[src/rtl/path_mailbox_pkg.sv]
// Shared address map, error-bit indices and store decode for the path-result mailbox.
package path_mailbox_pkg;

    localparam logic [31:0] OFS_START = 32'd0;
    localparam logic [31:0] OFS_END   = 32'd4;
    localparam logic [31:0] OFS_NODE  = 32'd8;
    localparam logic [31:0] OFS_DONE  = 32'd12;

    localparam int ERR_BAD_DONE = 0;
    localparam int ERR_OVERFLOW = 1;
    localparam int ERR_RANGE    = 2;
    localparam int ERR_LATE     = 3;
    localparam int ERR_W        = 4;

    typedef enum logic [1:0] {
        ST_NONE,
        ST_NODE,
        ST_DONE
    } store_kind_e;

    // Only the node and done words matter; start/end words are snooped but ignored.
    function automatic store_kind_e decode_store(input logic        mem_write,
                                                 input logic [31:0] adr,
                                                 input logic [31:0] base);
        store_kind_e kind;
        kind = ST_NONE;
        if (mem_write && adr == base + OFS_NODE)      kind = ST_NODE;
        else if (mem_write && adr == base + OFS_DONE) kind = ST_DONE;
        return kind;
    endfunction

endpackage

[src/rtl/sync_fifo.sv]
// Single-clock FIFO with combinational head read; push while full succeeds only alongside a pop.
module sync_fifo #(
    parameter int  DEPTH = 16,
    parameter int  WIDTH = 5,
    localparam int AW    = $clog2(DEPTH),
    localparam int CW    = $clog2(DEPTH + 1)
) (
    input  logic             clk,
    input  logic             reset,
    input  logic             clr,
    input  logic             push,
    input  logic             pop,
    input  logic [WIDTH-1:0] wdata,
    output logic [WIDTH-1:0] rdata,
    output logic             full,
    output logic             empty,
    output logic [CW-1:0]    count
);

    logic [WIDTH-1:0] mem [DEPTH];
    logic [AW-1:0]    wr_ptr;
    logic [AW-1:0]    rd_ptr;
    logic             do_push;
    logic             do_pop;

    assign empty   = (count == '0);
    assign full    = (count == CW'(DEPTH));
    assign do_pop  = pop & ~empty;
    assign do_push = push & (~full | do_pop);
    assign rdata   = mem[rd_ptr];

    always_ff @(posedge clk) begin
        if (!reset || clr) begin
            wr_ptr <= '0;
            rd_ptr <= '0;
            count  <= '0;
        end else begin
            if (do_push) wr_ptr <= wr_ptr + AW'(1);
            if (do_pop)  rd_ptr <= rd_ptr + AW'(1);
            case ({do_push, do_pop})
                2'b10:   count <= count + CW'(1);
                2'b01:   count <= count - CW'(1);
                default: count <= count;
            endcase
        end
    end

    // Storage carries no reset; entries are only visible through count/empty.
    always_ff @(posedge clk) begin
        if (reset && !clr && do_push) mem[wr_ptr] <= wdata;
    end

endmodule

[src/rtl/path_result_mailbox.sv]
// Snoops CPU stores to the path-planner block, queues node points for the host, tracks done/error flags.
module path_result_mailbox
    import path_mailbox_pkg::*;
#(
    parameter logic [31:0] BASE_ADDR = 32'h0200_0000,
    parameter int          DEPTH     = 16,
    parameter int          NODE_W    = 5
) (
    input  logic                       clk,
    input  logic                       reset,
    input  logic                       MemWrite,
    input  logic [31:0]                DataAdr,
    input  logic [31:0]                WriteData,
    input  logic                       clr,
    input  logic                       rd_ready,
    output logic                       rd_valid,
    output logic [NODE_W-1:0]          rd_data,
    output logic [$clog2(DEPTH+1)-1:0] count,
    output logic                       done,
    output logic [ERR_W-1:0]           err
);

    store_kind_e kind;
    logic        node_st;
    logic        done_st;
    logic        pop;
    logic        push;
    logic        full;
    logic        empty;

    assign kind     = decode_store(MemWrite, DataAdr, BASE_ADDR);
    assign node_st  = (kind == ST_NODE);
    assign done_st  = (kind == ST_DONE);
    assign rd_valid = ~empty;
    assign pop      = rd_valid & rd_ready;
    // Once done is seen, further node points are late and never enter the queue.
    assign push     = node_st & ~done;

    sync_fifo #(
        .DEPTH (DEPTH),
        .WIDTH (NODE_W)
    ) u_fifo (
        .clk   (clk),
        .reset (reset),
        .clr   (clr),
        .push  (push),
        .pop   (pop),
        .wdata (WriteData[NODE_W-1:0]),
        .rdata (rd_data),
        .full  (full),
        .empty (empty),
        .count (count)
    );

    always_ff @(posedge clk) begin
        if (!reset || clr) begin
            done <= 1'b0;
            err  <= '0;
        end else begin
            if (node_st) begin
                if (|WriteData[31:NODE_W]) err[ERR_RANGE] <= 1'b1;
                if (done)                  err[ERR_LATE] <= 1'b1;
                else if (full && !pop)     err[ERR_OVERFLOW] <= 1'b1;
            end
            if (done_st) begin
                if (WriteData == 32'd1)       done <= 1'b1;
                else if (WriteData != 32'd0)  err[ERR_BAD_DONE] <= 1'b1;
            end
        end
    end

endmodule

[config.mk]
export PLATFORM = ihp-sg13g2
export DESIGN_NAME = path_result_mailbox
export DESIGN_NICKNAME = d
export VERILOG_FILES = /design/src/rtl/path_mailbox_pkg.sv /design/src/rtl/sync_fifo.sv /design/src/rtl/path_result_mailbox.sv
export SDC_FILE = /design/constraint.sdc
export NUM_CORES = 1
export LEC_CHECK = 0
export BUFFER_PORTS_ARGS = -buffer_cell sg13g2_buf_2
export CAP_MARGIN = 30
export CORE_ASPECT_RATIO = 1.25
export CORE_UTILIZATION = 54
export CTS_CLUSTER_SIZE = 6
export DETAILED_ROUTE_END_ITERATION = 16
export HOLD_SLACK_MARGIN = 0.15
export MAX_ROUTING_LAYER = Metal4
export PLACE_DENSITY = 0.75
export SKIP_CTS_REPAIR_TIMING = 1
export SYNTH_ARGS = -nofsm -noshare
export SYNTH_HDL_FRONTEND = slang
export SYNTH_SLANG_ARGS = --single-unit
[constraint.sdc]
create_clock -name clk -period 2.08 [get_ports clk]
set_clock_uncertainty 0.2 [all_clocks]
set_input_delay 0.208 -clock clk [delete_from_list [all_inputs] [get_ports clk]]
set_output_delay 0.208 -clock clk [all_outputs]
set_load 0.02 [all_outputs]
==> metrics.log <==
[metrics] cell row count: 38
[metrics] highest net fanout along the worst path: 7
[metrics] data arrival time of the critical path: 2020 ps
[metrics] clock latency on the worst-skew pair: 290 ps
[metrics] leakage dissipation: 348 nW
[metrics] Net Sw Power: 656 uW
[metrics] number of nets at the end of the flow: 768
[metrics] number of antenna violations at the first check in global routing: 0
[metrics] count of cells along the worst register-to-register path: 6
[metrics] placed wire-length estimate after detailed placement: 13700 um
[metrics] floorplan die width: 154 um
[metrics] cell area after technology mapping: 9520 um2
[metrics] depth of the critical timing path with buffers and inverters included: 8
[metrics] shortest clock period the worst path allows after layout: 2040 ps
[metrics] Cell Int Power: 3.87 mW
[metrics] grt ovf: 0
[metrics] die footprint: 28200 um2
[metrics] leading register cell type out of synthesis: sg13g2_dfrbpq_1
[metrics] fraction of final layout cells sized beyond drive strength 1: 17.7%
[metrics] Avg WL per Cell: 28.2 um
[metrics] sum of negative setup slack: 0 ps
[metrics] worst slew margin relative to its limit: 86.2%
[metrics] overall power after layout: 4.53 mW
[metrics] detailed-route wire length: 19900 um
[metrics] count of inserted tapcells: 0
[metrics] starting utilization of the core area: 56.1%
[metrics] global-route wire length before repair: 27200 um
[metrics] Final period util: 98.1%
[metrics] violations in the final reports: fanout limit
[metrics] Max Root-Sink Buffers: 2
[metrics] sequential cell area: 5000 um2
[metrics] standard cell with the maximum stage delay on the critical path: sg13g2_dlygate4sd3_1
[metrics] Min-Delay Path Class: reg2reg
[metrics] vias after detailed routing: 4166
[metrics] H-tree depth reported by CTS: 4
[metrics] portion of total power attributed to combinational logic: 2.8%
[metrics] share of synthesized area occupied by flip-flops and latches: 52.5%
[metrics] required time at the worst-slack endpoint: 2060 ps
[metrics] count of antenna-violating nets left after detailed routing: 0
[metrics] library cells used by synthesis: 31
[metrics] CTS Root Buffer Type: sg13g2_buf_8
[metrics] per-cell via count in the routed design: 5.89
[metrics] Mapped Cells: 405
[metrics] share of power burned in registers: 58.6%
[metrics] clock group share of total power: 38.6%
[metrics] kind of critical path: in2reg
[metrics] total global-route track usage: 11.9%
[metrics] ports placed on the boundary: 85
[metrics] reported max-cap violation count: 0
[metrics] top cell family by delay on the critical path: buffers and inverters
[metrics] largest net degree at the start of global routing: 17
[metrics] placeable core region: 17000 um2
[metrics] TritonCTS clock tree: built
[metrics] vias in the first global route: 4009
[metrics] pins over their fanout limit: 1
[metrics] Metal2 WL: 12100 um
[metrics] highest metal layer used by the detailed router: Metal4
[metrics] detailed-route DRC error count: 0
[metrics] largest vdd supply drop: 0.00455 V
[metrics] global placement routability congestion: 0.726
[metrics] actual slew at the worst max-slew pin: 345 ps
[metrics] Hold Path Cell Cnt: 1
[metrics] hold violation total from the final report: 0
[metrics] TritonRoute pass-1 iters: 4
[metrics] violation count after the first detailed-route iteration: 235
[metrics] critical path launch point type: input port
[metrics] PwrDens: 344 nW/um2
[metrics] result of the run: finished, violations left
[metrics] Filler Cell Count: 617
[metrics] endpoint class of the critical path: flop
[metrics] Post-Synthesis Mean Instance Area: 23.5 um2
[metrics] max-slew violations: 0
[metrics] commonest cells after routing, fill and taps aside: 102 x sg13g2_dfrbpq_1, 102 x sg13g2_tiehi, 89 x sg13g2_mux2_1, 89 x sg13g2_buf_2, 83 x sg13g2_dlygate4sd3_1
[metrics] clock-pin slew on the worst setup and hold paths: 30 ps
[metrics] die span in y: 183 um
[metrics] multi-input gate area in the final layout: 4170 um2
[metrics] CTS Sinks: 102
[metrics] number of buffer and inverter stages on the critical path: 4
[metrics] maximum single-stage delay on the critical path: 380 ps
[metrics] WL Metal4: 638 um
[metrics] synthesized flop and latch total: 102
[metrics] Highest Clock Rate: 490 MHz
[metrics] Sw Ratio: 14.5%
[metrics] cells traversed along the worst timing path: dlygate4sd3_1, buf_2, or4_1, nor3_1, nand3b_1, dlygate4sd3_1, a21oi_1, dlygate4sd3_1
[metrics] area added between synthesis and finish: 38.5%
[metrics] clock buffer count from CTS: 17
[metrics] Final setup violation count: 0
[metrics] Synth Warn #: 1
[metrics] wire length on Metal3: 7180 um
[metrics] cell type with the highest occurrence count on the critical path: sg13g2_dlygate4sd3_1
[metrics] port bufs: 84
[metrics] antenna diode count: 0
## cell families after synthesis
family | synth area share (%)
flip-flops | 52.5
XOR/XNOR | 0.610
AO/OA/AOI/OAI | 1.39
other | 0.0762
AND/OR/NAND/NOR | 14.8
buffers and inverters | 3.64
multiplexers | 27.0
## synth_stat cells, types with 2 or more instances
cell type / n / area, um2
sg13g2_and4_1: 3 / 43.5
sg13g2_dfrbpq_1: 102 / 5000
sg13g2_nand3b_1: 3 / 38.1
sg13g2_nor2b_1: 6 / 54.4
sg13g2_nor4_1: 18 / 196
sg13g2_nand4_1: 11 / 120
sg13g2_nor2_1: 25 / 181
sg13g2_mux4_1: 25 / 953
sg13g2_nor3_1: 3 / 27.2
sg13g2_nand2b_1: 4 / 36.3
sg13g2_nand2_1: 12 / 87.1
sg13g2_a21oi_1: 8 / 72.6
sg13g2_buf_1: 29 / 210
sg13g2_buf_2: 2 / 18.1
sg13g2_or2_1: 2 / 18.1
sg13g2_o21ai_1: 5 / 45.4
sg13g2_mux2_1: 89 / 1610
sg13g2_or4_1: 5 / 72.6
sg13g2_nand3_1: 11 / 99.8
sg13g2_and2_1: 5 / 45.4
sg13g2_nor4_2: 13 / 283
sg13g2_nor3_2: 5 / 81.6
sg13g2_xor2_1: 3 / 43.5
sg13g2_buf_4: 2 / 29.0
sg13g2_inv_1: 8 / 43.5
## path summary, 6_finish.rpt
| kind | from | end | slack (ps) |
|---|---|---|---|
| max | WriteData[4] | err[0] | 40 |
| min | u_fifo.mem[5][4] | u_fifo.mem[5][4] | 120 |
| max reg2reg | done | u_fifo.mem[2][4] | 150 |
| min reg2reg | u_fifo.mem[5][4] | u_fifo.mem[5][4] | 120 |
## per-layer routing
| metal | vias up | global-route usage (%) |
|---|---|---|
| Metal1 | 2119 | - |
| Metal2 | 1959 | 24.0 |
| Metal3 | 88 | 11.9 |
| Metal4 | 0 | 0 |
| Metal5 | - | - |
## registers in the layout, indices dropped and copies added, names as in the netlist, named ones only
signal         cells
u_fifo.rd_ptr      4
u_fifo.mem        80
err                4
u_fifo.wr_ptr      4
done               1
u_fifo.count       5
## power groups by stage
stage          combinational, mW  sequential [mW]  clock (mW)
4_1_cts                    0.107             2.65        1.75
6_report                   0.127             2.65        1.75
3_5_place_dp               0.106             2.68           0
5_1_grt                    0.139             2.65        1.86
2_1_floorplan             0.0466             2.68           0
3_3_place_gp               0.103             2.68           0
## final cells by class
cell class,count,share of cell area [%]
inverter,8,0.330
sequential,102,37.9
timing repair buffer,208,18.4
clock inverter,10,0.413
multi-input combinational,260,31.6
tie,102,5.62
clock buffer,17,5.68
## metrics by stage
step | hold WS (ps) | std cells | cell area, um2 | setup slack, ps | utilization (%)
2_1_floorplan | 98.5 | 506 | 10300 | 400 | -
3_3_place_gp | 70.5 | 597 | 11000 | 68.0 | 65.0
3_5_place_dp | 75.1 | 597 | 11000 | 74.7 | 65.0
4_1_cts | -95.1 | 624 | 11800 | 26.6 | 69.7
5_1_grt | 146 | 707 | 13200 | -25.9 | 77.7
6_report | 118 | 707 | 13200 | 38.6 | 77.7
Power figures use the tool's default switching activity.
